[src/rtl/fetch_req_tracker_if.sv]
// Instruction-port and IF-side bundle for the multi-outstanding fetch tracker.
// master = tracker side, slave = memory / IF side.
interface fetch_req_tracker_if;
    logic        inst_sram_req;
    logic        inst_sram_wr;
    logic [1:0]  inst_sram_size;
    logic [31:0] inst_sram_addr;
    logic        inst_sram_addr_ok;
    logic        inst_sram_data_ok;
    logic [31:0] inst_sram_rdata;
    logic        out_valid;
    logic        out_ready;
    logic [31:0] out_pc;
    logic [31:0] out_inst;
    logic        out_adel;

    modport master (
        output inst_sram_req, inst_sram_wr, inst_sram_size, inst_sram_addr,
        input  inst_sram_addr_ok, inst_sram_data_ok, inst_sram_rdata,
        output out_valid, out_pc, out_inst, out_adel,
        input  out_ready
    );

    modport slave (
        input  inst_sram_req, inst_sram_wr, inst_sram_size, inst_sram_addr,
        output inst_sram_addr_ok, inst_sram_data_ok, inst_sram_rdata,
        input  out_valid, out_pc, out_inst, out_adel,
        output out_ready
    );
endinterface

[src/rtl/fetch_req_tracker.sv]
// In-order fetch tracker: up to DEPTH requests queued or in flight,
// redirect flush with a discard counter for stale responses.
module fetch_req_tracker #(
    parameter int unsigned DEPTH    = 4,
    parameter logic [31:0] RESET_PC = 32'hbfc00000
) (
    input  logic                       clk,
    input  logic                       reset,
    input  logic                       redirect,
    input  logic [31:0]                redirect_pc,
    fetch_req_tracker_if.master        bus
);
    localparam int unsigned PW = $clog2(DEPTH);
    localparam int unsigned CW = PW + 1;
    localparam logic [CW-1:0] FULL = CW'(DEPTH);

    typedef struct packed {
        logic [31:0] pc;
        logic [31:0] inst;
        logic        adel;
        logic        done;
    } entry_t;

    entry_t          ent [DEPTH];
    logic [31:0]     pc;
    logic [PW-1:0]   head, resp, tail;
    logic [CW-1:0]   count, pending, discard_cnt;
    logic            halted;

    logic [CW:0]     inflight;
    logic            room, req, adel_alloc, issue, take, valid, pop, alloc;
    logic [31:0]     addr;

    assign inflight   = {1'b0, pending} + {1'b0, discard_cnt};
    assign room       = count < FULL;
    assign req        = !reset && !redirect && !halted && pc[1:0] == 2'b00
                        && room && inflight < {1'b0, FULL};
    assign adel_alloc = !reset && !redirect && !halted && pc[1:0] != 2'b00
                        && room;
    assign issue      = req && bus.inst_sram_addr_ok;
    assign alloc      = issue || adel_alloc;
    assign take       = bus.inst_sram_data_ok && discard_cnt == '0;
    assign valid      = count != '0 && ent[head].done;
    assign pop        = valid && bus.out_ready && !redirect;

    // kseg0/kseg1 map straight onto the low 512 MB; everything else passes through
    assign addr = (pc[31:30] == 2'b10) ? {3'b000, pc[28:0]} : pc;

    assign bus.inst_sram_req  = req;
    assign bus.inst_sram_wr   = 1'b0;
    assign bus.inst_sram_size = 2'd2;
    assign bus.inst_sram_addr = reset ? 32'd0 : addr;
    assign bus.out_valid      = valid;
    assign bus.out_pc         = ent[head].pc;
    assign bus.out_inst       = ent[head].inst;
    assign bus.out_adel       = ent[head].adel;

    always_ff @(posedge clk) begin
        if (reset) begin
            pc          <= RESET_PC;
            head        <= '0;
            resp        <= '0;
            tail        <= '0;
            count       <= '0;
            pending     <= '0;
            discard_cnt <= '0;
            halted      <= 1'b0;
            for (int i = 0; i < DEPTH; i++) ent[i] <= '0;
        end else if (redirect) begin
            // everything still in flight becomes a stale response to drop
            pc          <= redirect_pc;
            head        <= tail;
            resp        <= tail;
            count       <= '0;
            pending     <= '0;
            halted      <= 1'b0;
            discard_cnt <= discard_cnt + pending
                           - {{PW{1'b0}}, bus.inst_sram_data_ok};
        end else begin
            if (issue) begin
                ent[tail] <= '{pc: pc, inst: 32'd0, adel: 1'b0, done: 1'b0};
                tail      <= tail + 1'b1;
                pc        <= pc + 32'd4;
            end else if (adel_alloc) begin
                ent[tail] <= '{pc: pc, inst: 32'd0, adel: 1'b1, done: 1'b1};
                tail      <= tail + 1'b1;
                halted    <= 1'b1;
            end
            if (bus.inst_sram_data_ok) begin
                if (discard_cnt != '0) begin
                    discard_cnt <= discard_cnt - 1'b1;
                end else begin
                    ent[resp].inst <= bus.inst_sram_rdata;
                    ent[resp].done <= 1'b1;
                    resp           <= resp + 1'b1;
                end
            end
            if (pop) head <= head + 1'b1;
            count   <= count + {{PW{1'b0}}, alloc} - {{PW{1'b0}}, pop};
            pending <= pending + {{PW{1'b0}}, issue} - {{PW{1'b0}}, take};
        end
    end

    a_capacity: assert property (@(posedge clk) disable iff (reset)
        inflight <= {1'b0, FULL} && count <= FULL);
endmodule

[src/flat_wrapper.sv]
// flat-port wrapper written by rule: the top's interface ports become plain ports
module fetch_req_tracker_flat 
#(
    parameter int unsigned DEPTH    = 4,
    parameter logic [31:0] RESET_PC = 32'hbfc00000
)
  (clk, reset, redirect, redirect_pc, bus_inst_sram_req, bus_inst_sram_wr, bus_inst_sram_size, bus_inst_sram_addr, bus_inst_sram_addr_ok, bus_inst_sram_data_ok, bus_inst_sram_rdata, bus_out_valid, bus_out_pc, bus_out_inst, bus_out_adel, bus_out_ready);
  fetch_req_tracker_if bus_i ();
  input  logic clk;
  input  logic reset;
  input  logic redirect;
  input  logic [31:0] redirect_pc;
  output wire logic [$bits(bus_i.inst_sram_req)-1:0] bus_inst_sram_req;
  output wire logic [$bits(bus_i.inst_sram_wr)-1:0] bus_inst_sram_wr;
  output wire logic [$bits(bus_i.inst_sram_size)-1:0] bus_inst_sram_size;
  output wire logic [$bits(bus_i.inst_sram_addr)-1:0] bus_inst_sram_addr;
  input wire logic [$bits(bus_i.inst_sram_addr_ok)-1:0] bus_inst_sram_addr_ok;
  input wire logic [$bits(bus_i.inst_sram_data_ok)-1:0] bus_inst_sram_data_ok;
  input wire logic [$bits(bus_i.inst_sram_rdata)-1:0] bus_inst_sram_rdata;
  output wire logic [$bits(bus_i.out_valid)-1:0] bus_out_valid;
  output wire logic [$bits(bus_i.out_pc)-1:0] bus_out_pc;
  output wire logic [$bits(bus_i.out_inst)-1:0] bus_out_inst;
  output wire logic [$bits(bus_i.out_adel)-1:0] bus_out_adel;
  input wire logic [$bits(bus_i.out_ready)-1:0] bus_out_ready;
  assign bus_inst_sram_req = bus_i.inst_sram_req;
  assign bus_inst_sram_wr = bus_i.inst_sram_wr;
  assign bus_inst_sram_size = bus_i.inst_sram_size;
  assign bus_inst_sram_addr = bus_i.inst_sram_addr;
  assign bus_i.inst_sram_addr_ok = bus_inst_sram_addr_ok;
  assign bus_i.inst_sram_data_ok = bus_inst_sram_data_ok;
  assign bus_i.inst_sram_rdata = bus_inst_sram_rdata;
  assign bus_out_valid = bus_i.out_valid;
  assign bus_out_pc = bus_i.out_pc;
  assign bus_out_inst = bus_i.out_inst;
  assign bus_out_adel = bus_i.out_adel;
  assign bus_i.out_ready = bus_out_ready;
  fetch_req_tracker #(.DEPTH(DEPTH), .RESET_PC(RESET_PC)) u_core (.clk(clk), .reset(reset), .redirect(redirect), .redirect_pc(redirect_pc), .bus(bus_i));
endmodule
[config.mk]
export PLATFORM = asap7
export DESIGN_NAME = fetch_req_tracker_flat
export DESIGN_NICKNAME = d
export VERILOG_FILES = /design/src/rtl/fetch_req_tracker_if.sv /design/src/rtl/fetch_req_tracker.sv /design/src/flat_wrapper.sv
export SDC_FILE = /design/constraint.sdc
export NUM_CORES = 1
export LEC_CHECK = 0
export ABC_AREA = 1
export BUFFER_PORTS_ARGS = -buffer_cell BUFx4_ASAP7_75t_R
export CAP_MARGIN = 25
export CORE_ASPECT_RATIO = 0.6
export CORE_UTILIZATION = 42
export CORNER = TC
export DETAILED_ROUTE_END_ITERATION = 6
export GPL_TIMING_DRIVEN = 0
export HOLD_SLACK_MARGIN = 8.0
export PLACE_DENSITY = 0.62
export SKIP_CTS_REPAIR_TIMING = 1
export SYNTH_ARGS = -nofsm -noshare
export SYNTH_HDL_FRONTEND = slang
export SYNTH_SLANG_ARGS = --single-unit
[constraint.sdc]
# times in ps, capacitances in fF
create_clock -name clk -period 490 [get_ports clk]
set_clock_uncertainty 5 [all_clocks]
set_input_delay 98 -clock clk [delete_from_list [all_inputs] [get_ports clk]]
set_output_delay 98 -clock clk [all_outputs]
set_load 1 [all_outputs]
[asap7_excerpts/config.mk]
# Excerpt of asap7/config.mk
# The design's config.mk overrides what is set with ?=.
export DONT_USE_CELLS          = *x1p*_ASAP7* *xp*_ASAP7*
export DONT_USE_CELLS          += SDF* ICG*
export PLACE_DENSITY ?= 0.60
export MIN_ROUTING_LAYER       ?= M2
export MIN_CLK_ROUTING_LAYER   ?= M4
export MAX_ROUTING_LAYER       ?= M7
[asap7_excerpts/tech.lef]
# Excerpt of asap7/lef/asap7_tech_1x_201209.lef
LAYER M1
  TYPE ROUTING ;
  DIRECTION VERTICAL ;
  PITCH 0.036 ;
  WIDTH 0.018 ;
END M1
LAYER M2
  TYPE ROUTING ;
  DIRECTION HORIZONTAL ;
  WIDTH 0.018 ;
  PITCH 0.045 0.036 ;
END M2
LAYER M3
  TYPE ROUTING ;
  DIRECTION VERTICAL ;
  PITCH 0.036 ;
  WIDTH 0.018 ;
END M3
LAYER M4
  TYPE ROUTING ;
  DIRECTION HORIZONTAL ;
  PITCH 0.048 ;
  WIDTH 0.024 ;
END M4
LAYER M5
  TYPE ROUTING ;
  DIRECTION VERTICAL ;
  PITCH 0.048 ;
  WIDTH 0.024 ;
END M5
LAYER M6
  TYPE ROUTING ;
  DIRECTION HORIZONTAL ;
  PITCH 0.064 ;
  WIDTH 0.032 ;
END M6
LAYER M7
  TYPE ROUTING ;
  DIRECTION VERTICAL ;
  PITCH 0.064 ;
  WIDTH 0.032 ;
  TYPE ROUTING ;
  DIRECTION VERTICAL ;
END M7
# Excerpt of asap7/lef/asap7sc7p5t_28_R_1x_220121a.lef
SITE asap7sc7p5t
  CLASS CORE ;
  SIZE 0.054 BY 0.270 ;
END asap7sc7p5t
[asap7_excerpts/setRC.tcl]
# Excerpt of asap7/setRC.tcl
# kohm/um and fF/um, for estimates until the routed wires are extracted.
set_layer_rc -layer M2 -resistance 4.62311E-02 -capacitance 1.84542E-01
set_layer_rc -layer M3 -resistance 3.63251E-02 -capacitance 1.53955E-01
set_layer_rc -layer M4 -resistance 2.03083E-02 -capacitance 1.89434E-01
set_layer_rc -layer M5 -resistance 1.93005E-02 -capacitance 1.71593E-01
set_layer_rc -layer M6 -resistance 1.18619E-02 -capacitance 1.76146E-01
set_layer_rc -layer M7 -resistance 1.25311E-02 -capacitance 1.47030E-01
set_wire_rc -signal -resistance 3.23151E-02 -capacitance 1.73323E-01
set_wire_rc -clock -resistance 5.13971E-02 -capacitance 1.44549E-01
[asap7_excerpts/cells.lib]
/* Parts of the Liberty data used for synthesis and timing (excerpt, values as in the source).
   Cells: for some kinds of gate, the type with the most total area after synthesis of the first
   run. It also covers part of the worst setup path after synthesis of the first run. Some of that
   path's arcs have their delay table, with only the index points near the path's slews and loads.
   Of an arc's conditions, only those that set its delay on the path are kept. All files have the
   units and conditions of the first. Everything else is left out. */
/* asap7/lib/NLDM/asap7sc7p5t_AO_RVT_TT_nldm_211120.lib.gz */
library (asap7sc7p5t_AO_RVT_TT_nldm_211120) {
  delay_model : table_lookup;
  capacitive_load_unit (1,ff);
  leakage_power_unit : "1pW";
  time_unit : "1ps";
  voltage_unit : "1V";
  input_threshold_pct_fall : 50;
  input_threshold_pct_rise : 50;
  nom_temperature : 25;
  nom_voltage : 0.7;
  output_threshold_pct_fall : 50;
  output_threshold_pct_rise : 50;
  slew_lower_threshold_pct_fall : 10;
  slew_lower_threshold_pct_rise : 10;
  slew_upper_threshold_pct_fall : 90;
  slew_upper_threshold_pct_rise : 90;
  operating_conditions (PVT_0P7V_25C) {
    process : 1;
    temperature : 25;
    voltage : 0.7;
  }
  lu_table_template (delay_template_7x7_x1) {
    variable_1 : input_net_transition;
    variable_2 : total_output_net_capacitance;
  }
  cell (AO21x1_ASAP7_75t_R) {
    area : 0.08748;
    leakage_power () {
      value : 121.333;
    }
    pin (Y) {
      direction : output;
      function : "(A1 * A2) + (B)";
    }
    pin (A1) {
      direction : input;
      capacitance : 0.556025;
      rise_capacitance : 0.556025;
      fall_capacitance : 0.547479;
    }
    pin (A2) {
      direction : input;
      capacitance : 0.57002;
      rise_capacitance : 0.57002;
      fall_capacitance : 0.56961;
    }
    pin (B) {
      direction : input;
      capacitance : 0.570737;
      rise_capacitance : 0.56451;
      fall_capacitance : 0.570737;
    }
  }
  cell (AOI211x1_ASAP7_75t_R) {
    area : 0.17496;
    pin (Y) {
      direction : output;
      function : "(!A1 * !B * !C) + (!A2 * !B * !C)";
      timing () {
        related_pin : "B";
        timing_sense : negative_unate;
        timing_type : combinational;
        when : "(!A1 * A2 * !C)";
        cell_rise (delay_template_7x7_x1) {
          index_1 ("10, 20");
          index_2 ("2.88, 5.76");
          values ( \
            "26.8964, 43.6016", \
            "29.4314, 46.1178" \
          );
        }
      }
    }
    pin (A1) {
      direction : input;
      capacitance : 0.821352;
      rise_capacitance : 0.813361;
      fall_capacitance : 0.821352;
    }
    pin (A2) {
      direction : input;
      capacitance : 0.905058;
      rise_capacitance : 0.889274;
      fall_capacitance : 0.905058;
    }
    pin (B) {
      direction : input;
      capacitance : 0.880672;
      rise_capacitance : 0.866963;
      fall_capacitance : 0.880672;
    }
    pin (C) {
      direction : input;
      capacitance : 0.96419;
      rise_capacitance : 0.96419;
      fall_capacitance : 0.96351;
    }
  }
}
/* asap7/lib/NLDM/asap7sc7p5t_INVBUF_RVT_TT_nldm_220122.lib.gz */
library (asap7sc7p5t_INVBUF_RVT_TT_nldm_211120) {
  lu_table_template (delay_template_7x7_x1) {
    variable_1 : input_net_transition;
    variable_2 : total_output_net_capacitance;
  }
  cell (INVx1_ASAP7_75t_R) {
    area : 0.04374;
    pin (Y) {
      direction : output;
      function : "!A";
      timing () {
        related_pin : "A";
        timing_sense : negative_unate;
        timing_type : combinational;
        cell_rise (delay_template_7x7_x1) {
          index_1 ("20, 40");
          index_2 ("2.88, 5.76, 11.52, 23.04");
          values ( \
            "21.1646, 32.4575, 55.0418, 100.506", \
            "28.2361, 39.9619, 62.513, 107.798" \
          );
        }
      }
    }
    pin (A) {
      direction : input;
      capacitance : 0.619928;
      rise_capacitance : 0.619928;
      fall_capacitance : 0.619647;
    }
  }
}
/* asap7/lib/NLDM/asap7sc7p5t_OA_RVT_TT_nldm_211120.lib.gz */
library (asap7sc7p5t_OA_RVT_TT_nldm_211120) {
  cell (OAI21x1_ASAP7_75t_R) {
    area : 0.11664;
    leakage_power () {
      value : 140.085;
    }
    pin (Y) {
      direction : output;
      function : "(!A1 * !A2) + (!B)";
    }
    pin (A1) {
      direction : input;
      capacitance : 1.1124;
      rise_capacitance : 1.1124;
      fall_capacitance : 1.09705;
    }
    pin (A2) {
      direction : input;
      capacitance : 0.952497;
      rise_capacitance : 0.952497;
      fall_capacitance : 0.952422;
    }
    pin (B) {
      direction : input;
      capacitance : 1.25069;
      rise_capacitance : 1.24855;
      fall_capacitance : 1.25069;
    }
  }
}
/* asap7/lib/NLDM/asap7sc7p5t_SEQ_RVT_TT_nldm_220123.lib */
library (asap7sc7p5t_SEQ_RVT_TT_nldm_220123) {
  cell (DFFHQNx1_ASAP7_75t_R) {
    area : 0.2916;
    leakage_power () {
      value : 229.737;
    }
    pin (QN) {
      direction : output;
      function : "IQN";
    }
    pin (CLK) {
      direction : input;
      capacitance : 0.474736;
      rise_capacitance : 0.474467;
      fall_capacitance : 0.474736;
    }
    pin (D) {
      direction : input;
      capacitance : 0.558822;
      rise_capacitance : 0.558822;
      fall_capacitance : 0.555706;
    }
    ff (IQN,IQNN) {
      clocked_on : "CLK";
      next_state : "!D";
    }
  }
}
/* asap7/lib/NLDM/asap7sc7p5t_SIMPLE_RVT_TT_nldm_211120.lib.gz */
library (asap7sc7p5t_SIMPLE_RVT_TT_nldm_211120) {
  lu_table_template (delay_template_7x7_x1) {
    variable_1 : input_net_transition;
    variable_2 : total_output_net_capacitance;
  }
  cell (FAx1_ASAP7_75t_R) {
    area : 0.20412;
    pin (CON) {
      direction : output;
      function : "(!A * !B) + (!A * !CI) + (!B * !CI)";
      timing () {
        related_pin : "CI";
        timing_sense : negative_unate;
        timing_type : combinational;
        when : "(!A * B)";
        cell_rise (delay_template_7x7_x1) {
          index_1 ("20, 40, 80");
          index_2 ("0.72, 1.44, 2.88");
          values ( \
            "23.0903, 28.9828, 40.3977", \
            "29.4827, 35.5839, 47.0042", \
            "38.4409, 46.6601, 60.2238" \
          );
        }
      }
    }
    pin (SN) {
      direction : output;
      function : "(A * B * !CI) + (A * !B * CI) + (!A * B * CI) + (!A * !B * !CI)";
    }
    pin (A) {
      direction : input;
      capacitance : 1.82696;
      rise_capacitance : 1.82329;
      fall_capacitance : 1.82696;
    }
    pin (B) {
      direction : input;
      capacitance : 1.99671;
      rise_capacitance : 1.99586;
      fall_capacitance : 1.99671;
    }
    pin (CI) {
      direction : input;
      capacitance : 1.49446;
      rise_capacitance : 1.4923;
      fall_capacitance : 1.49446;
    }
  }
  cell (NAND2x1_ASAP7_75t_R) {
    area : 0.08748;
    leakage_power () {
      value : 91.2355;
    }
    pin (Y) {
      direction : output;
      function : "(!A) + (!B)";
    }
    pin (A) {
      direction : input;
      capacitance : 0.990183;
      rise_capacitance : 0.990183;
      fall_capacitance : 0.953971;
    }
    pin (B) {
      direction : input;
      capacitance : 0.990331;
      rise_capacitance : 0.988843;
      fall_capacitance : 0.990331;
    }
  }
  cell (NAND3x2_ASAP7_75t_R) {
    area : 0.2916;
    pin (Y) {
      direction : output;
      function : "(!A) + (!B) + (!C)";
      timing () {
        related_pin : "A";
        timing_sense : negative_unate;
        timing_type : combinational;
        cell_fall (delay_template_7x7_x1) {
          index_1 ("20, 40, 80");
          index_2 ("5.76, 11.52");
          values ( \
            "18.1345, 26.3446", \
            "23.1942, 32.6091", \
            "29.3713, 41.9062" \
          );
        }
      }
    }
    pin (A) {
      direction : input;
      capacitance : 2.64384;
      rise_capacitance : 2.63564;
      fall_capacitance : 2.64384;
    }
    pin (B) {
      direction : input;
      capacitance : 2.58437;
      rise_capacitance : 2.58437;
      fall_capacitance : 2.48256;
    }
    pin (C) {
      direction : input;
      capacitance : 2.38467;
      rise_capacitance : 2.38467;
      fall_capacitance : 2.26772;
    }
  }
  cell (NOR2x2_ASAP7_75t_R) {
    area : 0.1458;
    pin (Y) {
      direction : output;
      function : "(!A * !B)";
      timing () {
        related_pin : "B";
        timing_sense : negative_unate;
        timing_type : combinational;
        cell_rise (delay_template_7x7_x1) {
          index_1 ("5, 10, 20, 40");
          index_2 ("2.88, 5.76");
          values ( \
            "11.2507, 17.0118", \
            "12.8734, 18.6496", \
            "16.01, 21.7877", \
            "20.4957, 27.949" \
          );
        }
      }
    }
    pin (A) {
      direction : input;
      capacitance : 1.93079;
      rise_capacitance : 1.86264;
      fall_capacitance : 1.93079;
    }
    pin (B) {
      direction : input;
      capacitance : 2.05083;
      rise_capacitance : 2.05083;
      fall_capacitance : 2.04352;
    }
  }
  cell (XNOR2x2_ASAP7_75t_R) {
    area : 0.16038;
    pin (Y) {
      direction : output;
      function : "(A * B) + (!A * !B)";
      timing () {
        related_pin : "B";
        timing_sense : negative_unate;
        timing_type : combinational;
        when : "!A";
        cell_fall (delay_template_7x7_x1) {
          index_1 ("40, 80");
          index_2 ("1.44, 2.88");
          values ( \
            "42.1618, 45.8018", \
            "47.7911, 51.4048" \
          );
        }
      }
    }
    pin (A) {
      direction : input;
      capacitance : 0.972655;
      rise_capacitance : 0.968393;
      fall_capacitance : 0.972655;
    }
    pin (B) {
      direction : input;
      capacitance : 0.940348;
      rise_capacitance : 0.940348;
      fall_capacitance : 0.83577;
    }
  }
}
Word level (Yosys, flattened, before mapping) --
Memory sizes are Yosys's and may differ from the RTL's. A register that Yosys moved wholly into a read port is not among the register bits. Cells that the tools add are included.
Word-level totals: memories 1, register bits after elaboration 48, word-level logic and storage cells 100, memory bits (writable) 264
Memory list:
- u_core.ent | depth 4, bits a word 66, rd ports 1, clocked after Yosys merged registers in 1, wr ports 4, line fetch_req_tracker.sv:24 | entry_t ent [DEPTH];
Cells by class: reductions and logical operators 33, bitwise logic cells 3, $lt $le $gt $ge 2, add/sub/neg operators 12, mux-type cells 39, equal/unequal tests 2
Operators by type and width (number):
- 66-bit 2-to-1 mux | 3
- 66-bit OR reduction | 2
- 32-bit 2-to-1 mux | 4
- 32-bit by 3-bit adder with 32-bit output (second input constant) | 1
- 2-bit 2-to-1 mux | 12
- 1-bit 2-to-1 mux | 17
- 1-bit logical AND | 12
- 2-bit nonzero test | 6
- 3-bit 2-to-1 mux | 3
- 3-bit by 1-bit subtractor with 3-bit output | 3
- 2-bit AND reduction | 4
- 2-bit by 1-bit adder with 2-bit output (second input constant) | 3
- 3-bit by 1-bit adder with 3-bit output | 2
- 3-bit nonzero test | 2
- 3-bit by 3-bit adder with 4-bit output | 1
- 4-bit by 3-bit less-than comparator with 1-bit output (second input constant) | 1
- 3-bit adder | 1
- 1-bit zero test | 3
- 3-bit zero test | 1
- 3-bit less-than comparator (second input constant) | 1
- 3-bit by 1-bit subtractor with 3-bit output (second input constant) | 1
- 2-bit == test (second input constant) | 1
- 2-bit zero test | 1
- 2-bit inequality test (second input constant) | 1
- 4 further kinds | 5

Depth between registers and ports, before layout --
Gate-level depths: netlist of the first run.
depth after elaboration 14, gate-level depth with buffers 12, depth with buffers taken out 11

Worst setup path before layout of the first run --
OpenSTA, ideal clock, no wires.
kind input -> register, from in reset, to reg u_core.pending[2], setup time 18.6 ps, required time 466.4 ps, path slack 83.5 ps, stages on the path 11, arrival 382.9 ps, path buffers 1, cell sequence BUFx6f NOR2x2 NAND2x1 AOI211x1 NAND3x2 INVx1 NAND2x1 FAx1 XNOR2x2 AOI21x1 OA21x2
Between the ends: word-level cells in the longest chain between the ends 9, elaborated cells on any way between the ends 10
Ends and longest elaborated chain:
- from (decl) | line flat_wrapper.sv:10 | input logic reset;
- 1-bit zero test | line fetch_req_tracker.sv:36 | assign req = !reset && !redirect && !halted && pc[1:0] == 2'b00
- 1-bit logical AND (3 in series) | line fetch_req_tracker.sv:36
- 1-bit logical AND (2 in series) | line fetch_req_tracker.sv:37 | && room && inflight < {1'b0, FULL};
- 1-bit logical AND | line fetch_req_tracker.sv:40 | assign issue = req && bus.inst_sram_addr_ok;
- 3-bit by 1-bit adder with 3-bit output | line fetch_req_tracker.sv:100 | pending <= pending + {{PW{1'b0}}, issue} - {{PW{1'b0}}, take};
- 3-bit by 1-bit subtractor with 3-bit output | line fetch_req_tracker.sv:100
- to (signal assigned) | line fetch_req_tracker.sv:100
- to (decl) | line fetch_req_tracker.sv:27 | logic [CW-1:0] count, pending, discard_cnt;
Several ways; a longest one is shown, not always the timed one. A chain may end at the register's enable or synchronous reset.

Use of the excerpt's cells after synthesis of the first run --
Instances and area:
- DFFHQNx1 | number 314, area of all instances 91.562 um2
- NAND2x1 | number 331, area of all instances 28.956 um2
- AO21x1 | number 302, area of all instances 26.419 um2
- OAI21x1 | number 218, area of all instances 25.428 um2
- INVx1 | number 152, area of all instances 6.648 um2
- AOI211x1 | number 4, area of all instances 0.700 um2
- FAx1 | number 3, area of all instances 0.612 um2
- XNOR2x2 | number 2, area of all instances 0.321 um2
- NAND3x2 | number 1, area of all instances 0.292 um2
- NOR2x2 | number 2, area of all instances 0.292 um2
- other types (27) | number 454, area of all instances 45.825 um2
- all cells | number 1783, area of all instances 227.054 um2

Cell delays on the worst setup path before layout of the first run --
OpenSTA, ideal clock, no wires.
Start of the path: kind input -> register, arrival at the input port 98.0 ps
Arc by arc:
- BUFx6f | timing arc A -> Y, edges fall -> fall, input transition 0.0 ps, load capacitance 7.73 fF, cell delay 17.6 ps
- NOR2x2 | timing arc B -> Y, edges fall -> rise, input transition 13.5 ps, load capacitance 5.22 fF, cell delay 18.7 ps
- NAND2x1 | timing arc B -> Y, edges rise -> fall, input transition 27.7 ps, load capacitance 1.43 fF, cell delay 14.5 ps
- AOI211x1 | timing arc B -> Y, edges fall -> rise, input transition 16.9 ps, load capacitance 3.16 fF, cell delay 30.3 ps
- NAND3x2 | timing arc A -> Y, edges rise -> fall, input transition 50.3 ps, load capacitance 6.72 fF, cell delay 26.5 ps
- INVx1 | timing arc A -> Y, edges fall -> rise, input transition 34.7 ps, load capacitance 8.29 fF, cell delay 47.9 ps
- NAND2x1 | timing arc B -> Y, edges rise -> fall, input transition 76.5 ps, load capacitance 2.03 fF, cell delay 24.5 ps
- FAx1 | timing arc CI -> CON, edges fall -> rise, input transition 29.9 ps, load capacitance 0.94 fF, cell delay 28.1 ps
- XNOR2x2 | timing arc B -> Y, edges rise -> fall, input transition 41.1 ps, load capacitance 1.55 fF, cell delay 42.6 ps
- AOI21x1 | timing arc A2 -> Y, edges fall -> rise, input transition 12.6 ps, load capacitance 0.57 fF, cell delay 11.7 ps
- OA21x2 | timing arc B -> Y, edges rise -> rise, input transition 18.6 ps, load capacitance 0.56 fF, cell delay 22.7 ps
At the end point: arrival 382.9 ps, required time 466.4 ps, path slack 83.5 ps

==> results of run 1 <==
routing by layer:
layer	vias up	part of all wire	track usage
M4	200	0.087	0.0243
M3	955	0.42	0.187
M2	9230	0.46	0.298
M1	6243	-	-
M7	-	0	0
M5	0	0.030	0.0189
M6	0	0	0
layout by cell type (no fill, tap or decap), types with 41 or more instances in the layout:
master | netlist | layout
BUFx2 | 114 | 112
BUFx4 | 0 | 166
AND2x2 | 55 | 55
AOI21x1 | 41 | 41
DFFHQNx1 | 314 | 314
NOR2x1 | 66 | 66
OAI21x1 | 218 | 218
NAND2x1 | 331 | 331
AO21x1 | 302 | 302
INVx1 | 152 | 152
OAI22x1 | 51 | 51
sequential cells by signal, summed over array words and instances (netlist names), named ones only:
register and cells:
u_core.resp 2, u_core.ent 264, u_core.count 3, u_core.pc 32, u_core.pending 3, u_core.halted 1, u_core.tail 2, u_core.head 2
u_core.discard_cnt 3
cells by family (layout without fill, tap and decap cells):
logic type	count (synthesis)	in the layout	share of synthesized area
adder cells (fa/ha/maj)	3	3	0.00270
buffers and inverters	283	481	0.0741
AND/OR/NAND/NOR	501	501	0.198
flip-flops	314	314	0.403
XOR/XNOR	13	13	0.00918
AO/OA/AOI/OAI	667	667	0.312
other	2	3	0.000385
path summary, 6_finish.rpt:
check	to	depth (start not counted)	from
max	bus_out_pc[8]	8	flop
min	u_core.pc[30]	3	redirect_pc[30]
max reg2reg	u_core.pc[19]	8	u_core.discard_cnt[1]
min reg2reg	u_core.ent[3][11]	1	u_core.ent[3][11]
area by class of cell:
| cell class | count | share of cell area |
|---|---|---|
| clock buffers | 26 | 0.0282 |
| clock inverters | 6 | 0.00340 |
| flip-flops and latches | 314 | 0.356 |
| repair buffers | 166 | 0.0659 |
| inverters | 155 | 0.0265 |
| tie cells | 3 | 0.000510 |
| multi-input cells | 1184 | 0.461 |
| plain buffers | 128 | 0.0391 |
| well taps | 166 | 0.0188 |
power breakdown:
| group | total, uW | switching [uW] | leakage [uW] | internal [uW] |
|---|---|---|---|---|
| Combinational | 318 | 177 | 0.164 | 140 |
| Clock | 605 | 284 | 0.0121 | 320 |
| Sequential | 827 | 25.1 | 0.0692 | 802 |
| Total | 1750 | 487 | 0.246 | 1260 |
worst max-delay path, cell delays in order, from the launching register on:
cell	delay [ps]
DFFHQNx1	51
BUFx3	29
INVx1	21
BUFx3	34
BUFx2	41
AO21x1	30
AO21x1	25
NAND2x1	13
BUFx4	25
metrics by stage:
step / setup TNS [ps] / cells / hold slack, ps / utilization / setup WS, ps
2_1_floorplan: 0 / 1784 / 44.3 / - / 83.5
3_3_place_gp: 0 / 2116 / 45.6 / 0.466 / 5.15
3_5_place_dp: 0 / 2116 / 46.1 / 0.466 / 3.48
4_1_cts: -14.5 / 2148 / 29.1 / 0.481 / -4.73
5_1_grt: 0 / 2148 / 27.7 / 0.481 / 5.47
6_report: 0 / 2148 / 32.4 / 0.481 / 21.3
==> results.yml, run 1 <==
global_routing:
  grt_pass1_vias: 14900
  grt_usage: 0.108
  grt_first_pass_wirelength_mm: 8.69
  overflow: 0
  grt_max_degree: 26
cells_and_area:
  fillCellCount: 2739
  nNetsFinal: 2043
  regArea_um2: 91.6
  multi_input_area_um2: 119
  area_growth_pct: 13.2
  antennaDiodeCount: 0
  layout-drive-gt1-share: 0.216
  fin_area_um2: 257
logic_synthesis:
  async_flop_share: 0
  synthTopCellsByArea: "DFFHQNx1 40%, NAND2x1 13%, AO21x1 12%"
  ys_top_cells_by_count: "331 x NAND2x1, 314 x DFFHQNx1, 302 x AO21x1"
  synth_top_area_cell: "DFFHQNx1"
  yosysSeqAreaShare: 0.403
  yosysWarnings: 1
  yosysUniqueCellTypes: 37
  syn-instance-count: 1783
  netlist_area_um2: 227
  ys_ff_latch: 314
  synth_top_area_share: 0.403
  synth_ff_type: "DFFHQNx1"
  post_synth.cell_area_avg_um2: 0.127
  synth_most_common_cell: "NAND2x1"
die:
  io_pins: 172
  dieArea_um2: 641
  core_um2: 534
  placementRows: 66
  start_util: 0.425
  die_y_um: 20.0
  die_w_um: 32.0
detailed_routing:
  vias_per_cell: 7.74
  wl_mm: 5.83
  via_count: 16600
  m2_length_mm: 2.70
  route.m4.wl_um: 508
  wl_per_cell_um: 2.71
  final_antenna_net_count: 0
  drt_pass1_iterations: 3
  drtIter0Drc: 316
  drc: 0
  route.m3.wl_mm: 2.44
critical_path:
  endpoint_kind: "primary output"
  crit_fanout: 10
  critPathKind: "reg -> out"
  r2r_slack_ps: 56
  cp.arrival_ps: 366
  crit_required_ps: 387
  cp-start-kind: "flop"
place:
  placed_area_um2: 249
  dp_hpwl_mm: 4.51
  place.gp.congestion: 0.557
  io_buffers: 166
power:
  p_leak_uw: 0.246
  power_density_nw_per_um2: 6810
  ir_worst_vdd_mv: 2.72
  total_power_uw: 1750
clock_tree:
  cts_inserted_buffers: 18
  root_buffer: "BUFx8"
  cts.clk_slew.worst_paths_ps: 19
  clock_latency_ps: 90
  cts_tree: "built"
  htree_num_levels: 1
  clock_path_buffers: 3
  clock_sinks: 314
sta:
  hold_violations: 0
  tightest_slew_ps: 132
  fin_crit_ps: 469
  slew_violations: 0
  fin_crit_sh: 0.957
  max_freq_ghz: 2.13
  grt_setup_unrepaired: "no"
  setup_viol: 0
  slew_headroom: 0.586
min_path:
  min_path_type: "in -> reg"
job:
  maxCapViolations: 0
run_status:
  status: "finished, final reports clean"
Note: power is estimated with default switching activity, not from simulation.
==> run 2, diff against run 1 <==
Settings changed: MAX_ROUTING_LAYER set to M5.
==> results.yml, run 2 (synthesis gave the netlist of run 1 again) <==
run_status:
  status: "finished, final reports clean"
clock_tree:
  clock_path_buffers: 3
  cts.clk_slew.worst_paths_ps: 21
  cts_inserted_buffers: 18
  clock_sinks: 314
  htree_num_levels: 1
  cts_tree: "built"
  root_buffer: "BUFx8"
  clock_latency_ps: 89
cells_and_area:
  instances_no_fill: 2148
  layout-drive-gt1-share: 0.216
  fin_area_um2: 257
  multi_input_area_um2: 119
  reg.largest.list: "u_core.ent x264, u_core.pc x32"
  nNetsFinal: 2043
  final_common_cell: "NAND2x1"
  antennaDiodeCount: 0
  area_growth_pct: 13.2
  fin_util: 0.481
  fillCellCount: 2739
  top_register: "u_core.ent"
  regArea_um2: 91.6
  final_cell_mix: "331 x NAND2x1, 314 x DFFHQNx1, 302 x AO21x1"
  largest_register_ffs: 264
sta:
  max_freq_ghz: 2.12
  setup_viol: 0
  fin_crit_sh: 0.961
  slew_violations: 0
  fin_crit_ps: 471
  slew_headroom: 0.582
  tightest_slew_ps: 134
  finalWorstSetupSlack_ps: 19.1
  hold_violations: 0
  grt_setup_unrepaired: "no"
critical_path:
  timing.rr.start: "u_core.discard_cnt[1]"
  r2r_slack_ps: 55
  cp-start-kind: "flop"
  endpoint_kind: "primary output"
  critPathKind: "reg -> out"
  cp.arrival_ps: 368
  crit_required_ps: 387
  crit_fanout: 10
global_routing:
  grt_first_pass_wirelength_mm: 8.69
  grt_max_degree: 26
  grt_pass1_vias: 14900
  overflow: 0
  grt_usage: 0.140
die:
  die_w_um: 32.0
  die_y_um: 20.0
  io_pins: 172
  placementRows: 66
  dieArea_um2: 641
  start_util: 0.425
  core_um2: 534
power:
  total_power_uw: 1750
  power_density_nw_per_um2: 6810
  p_leak_uw: 0.246
  ir_worst_vdd_mv: 2.72
detailed_routing:
  via_count: 16500
  drt_pass1_iterations: 4
  drc: 0
  final_antenna_net_count: 0
  drtIter0Drc: 331
  wl_per_cell_um: 2.71
  wl_mm: 5.83
  vias_per_cell: 7.70
place:
  io_buffers: 166
  placed_cells: 2116
  place.gp.congestion: 0.616
  placed_area_um2: 249
  pre_cts_ws_ps: 3.39
  dp_hpwl_mm: 4.51
job:
  maxCapViolations: 0
min_path:
  min_path_type: "in -> reg"
  hold_start: "bus_inst_sram_rdata[9]"
run 2: cell counts in the layout (fill, tap and decap cells not counted):
Identical to the previous run, type by type.
run 2: per-layer routing:
layer,part of all wire,track usage,wire length [um],up-vias
M7,0,-,0,-
M2,0.47,0.298,2730,9204
M3,0.42,0.189,2440,900
M4,0.082,0.0224,477,198
M1,-,-,-,6243
M6,0,-,0,0
M5,0.031,0.0185,181,0
run 2: path summary, 6_finish.rpt:
check                 endpoint  cells past startpoint
max              bus_out_pc[6]                      8
max reg2reg      u_core.pc[19]                      8
min reg2reg   u_core.ent[2][5]                      1
min          u_core.ent[2][11]                      3
run 2: through the flow:
| step | hold slack [ps] | TNS (ps) |
|---|---|---|
| 2_1_floorplan | 44.3 | 0 |
| 3_3_place_gp | 45.6 | 0 |
| 3_5_place_dp | 46.1 | 0 |
| 4_1_cts | 29.0 | -15.6 |
| 5_1_grt | 27.6 | 0 |
| 6_report | 31.9 | 0 |
run 2: cell type report:
class                   instances  share of cell area
plain buffers                 128              0.0391
clock buffers                  26              0.0282
clock inverters                 6             0.00340
inverters                     155              0.0265
multi-input cells            1184               0.461
flip-flops and latches        314               0.356
well taps                     166              0.0188
tie cells                       3            0.000510
repair buffers                166              0.0659
run 2: report_power, final:
group | internal, uW | switching [uW] | leakage [uW]
sequential | 802 | 25.1 | 0.0692
combinational | 140 | 177 | 0.164
clock | 320 | 284 | 0.0121
total | 1260 | 486 | 0.246
run 2: critical path: stages, from the launching register on:
cell and delay [ps]:
DFFHQNx1 51, BUFx3 29, INVx1 20, BUFx3 33
BUFx2 41, AO21x1 31, AO21x1 24, NAND2x1 14
BUFx4 26
==> run 3, diff against run 2 <==
Settings changed: ABC_AREA 1 to unset, CTS_BUF_LIST set to BUFx4_ASAP7_75t_R BUFx8_ASAP7_75t_R.
==> results.yml, run 3 <==
sta:
  setup_viol: 0
  hold_violations: 0
  tightest_slew_ps: 104
  fin_crit_ps: 472
  max_freq_ghz: 2.12
  tns_ps: 0
  grt_setup_unrepaired: "no"
  fin_crit_sh: 0.962
  slew_violations: 0
  slew_headroom: 0.674
global_routing:
  grt_usage: 0.146
  grt_pass1_vias: 14900
  overflow: 0
  grt_max_degree: 12
  grt_first_pass_wirelength_mm: 8.71
critical_path:
  critPathKind: "reg -> out"
  endpoint_kind: "primary output"
  path_common_cell: "BUFx2"
  crit_fanout: 10
  crit_required_ps: 387
  reg2reg_depth: 10
  cp.arrival_ps: 369
  critPathMaxStageDelay_ps: 62
  crit_buf_inv: 4
  slowest_stage: "DFFHQNx1"
  worstPathCellList: "BUFx3 > BUFx2 > BUFx2 > OA211x2 > AO21x1 > BUFx4"
  r2r_end: "u_core.ent[1][10]"
  cp_top_family: "buffers and inverters"
  r2r_slack_ps: 76
  timing.rr.start: "u_core.pc[1]"
  path_depth: 6
  cp-start-kind: "flop"
logic_synthesis:
  synthTopCellsByArea: "DFFHQNx1 41%, AO21x1 6.1%, AO22x1 6.0%"
  synth_most_common_cell: "DFFHQNx1"
  yosysSeqAreaShare: 0.411
  syn-instance-count: 1736
  yosysUniqueCellTypes: 38
  synth-simple-area-share: 0.176
  ys_ff_latch: 314
  async_flop_share: 0
  netlist_area_um2: 223
  post_synth.cell_area_avg_um2: 0.128
  yosysWarnings: 1
  synth_comb_area_leader: "compound AO/OA/AOI/OAI gates"
  synth_xor_area_frac: 0.0166
  ys_top_cells_by_count: "314 x DFFHQNx1, 230 x INVx1, 156 x BUFx2"
  synthAdderAreaFrac: 0.00334
  synth_top_area_cell: "DFFHQNx1"
  synth_ff_type: "DFFHQNx1"
  synth_top_area_share: 0.411
  synth_compound_area_frac: 0.287
min_path:
  hold_depth: 2
  holdPathEnd: "u_core.pc[30]"
  min_path_type: "in -> reg"
  hold_start: "redirect_pc[30]"
detailed_routing:
  wl_per_cell_um: 2.79
  drc: 0
  wl_mm: 5.96
  vias_per_cell: 7.87
  final_antenna_net_count: 0
  via_count: 16800
  drt_pass1_iterations: 4
  drtIter0Drc: 398
place:
  dp_hpwl_mm: 4.28
  io_buffers: 167
  place.gp.congestion: 0.632
  placed_cells: 2067
die:
  core_um2: 520
  dieArea_um2: 629
  die_y_um: 19.8
  die_w_um: 31.7
  io_pins: 172
  placementRows: 65
  start_util: 0.428
clock_tree:
  cts_tree: "built"
  clock_path_buffers: 3
  clock_sinks: 314
  cts_inserted_buffers: 38
  htree_num_levels: 2
  cts.clk_slew.worst_paths_ps: 17
  clock_latency_ps: 84
  root_buffer: "BUFx8"
cells_and_area:
  largest_register_ffs: 264
  fin_util: 0.489
  final_common_cell: "DFFHQNx1"
  top_register: "u_core.ent"
  reg.largest.list: "u_core.ent x264, u_core.pc x32"
  antennaDiodeCount: 0
  instances_no_fill: 2132
  layout-drive-gt1-share: 0.301
  regArea_um2: 91.6
  multi_input_area_um2: 107
  area_growth_pct: 14.4
  final_cell_mix: "314 x DFFHQNx1, 230 x INVx1, 181 x BUFx4"
  fillCellCount: 2698
  nNetsFinal: 2017
power:
  p_leak_uw: 0.249
  ir_worst_vdd_mv: 1.95
  power_density_nw_per_um2: 7030
run_status:
  status: "finished, final reports clean"
job:
  maxCapViolations: 0
## run 3: where the power goes
part,switching [uW],internal (uW),total [uW],leakage (uW)
sequential,15.6,810,826,0.0691
combinational,160,146,305,0.166
clock,275,382,657,0.0134
total,450,1340,1790,0.249
## run 3: cell families (layout without fill, tap and decap cells)
kind of cell	count (synthesis)	after routing
AO/OA/AOI/OAI	553	553
AND/OR/NAND/NOR	437	437
buffers and inverters	403	635
flip-flops	314	314
XOR/XNOR	23	23
adder cells (fa/ha/maj)	4	4
other	2	3
## run 3: worst reg2reg max path, delay by kind of cell, from the launching register on
family	cells	stage delay, ps
buffers and inverters	4	126
AOI/OAI and AO/OA	2	62
DFF	1	52
and+or+nand+nor	4	166
## run 3: metrics by stage
stage / setup slack, ps / area [um^2] / hold WS, ps / total power (uW)
2_1_floorplan: 97.5 / 223 / 45.6 / 1060
3_3_place_gp: 18.4 / 244 / 47.0 / 1150
3_5_place_dp: 16.3 / 244 / 47.3 / 1150
4_1_cts: -16.1 / 254 / 34.7 / 1790
5_1_grt: 2.12 / 255 / 31.7 / 1840
6_report: 18.5 / 255 / 37.9 / 1790
## run 3: metal layers
layer | share of wire | track usage | wire length [um] | up-vias
M5 | 0.044 | 0.0301 | 265 | 0
M6 | 0 | - | 0 | 0
M3 | 0.42 | 0.195 | 2490 | 964
M7 | 0 | - | 0 | -
M2 | 0.45 | 0.300 | 2670 | 9335
M4 | 0.089 | 0.0243 | 528 | 228
M1 | - | - | - | 6261
## run 3: how the worst max path moves through the flow
stage / slack (ps) / end
finish: 18 / bus_out_pc[25]
global route: 2 / bus_out_pc[25]
CTS: -16 / bus_out_pc[25]
detailed placement: 16 / u_core.pending[2]
global placement: 18 / u_core.pending[2]
floorplan: 97 / u_core.pending[2]
## run 3: area by class of cell
cell class	instances	area share
Clock buffer	62	0.0386
Tie cell	3	0.000516
Clock inverter	3	0.000859
Sequential cell	314	0.360
Inverter	230	0.0395
Buffer	173	0.0528
Multi-Input combinational cell	1017	0.422
Timing Repair Buffer	167	0.0670
Tap cell	163	0.0187
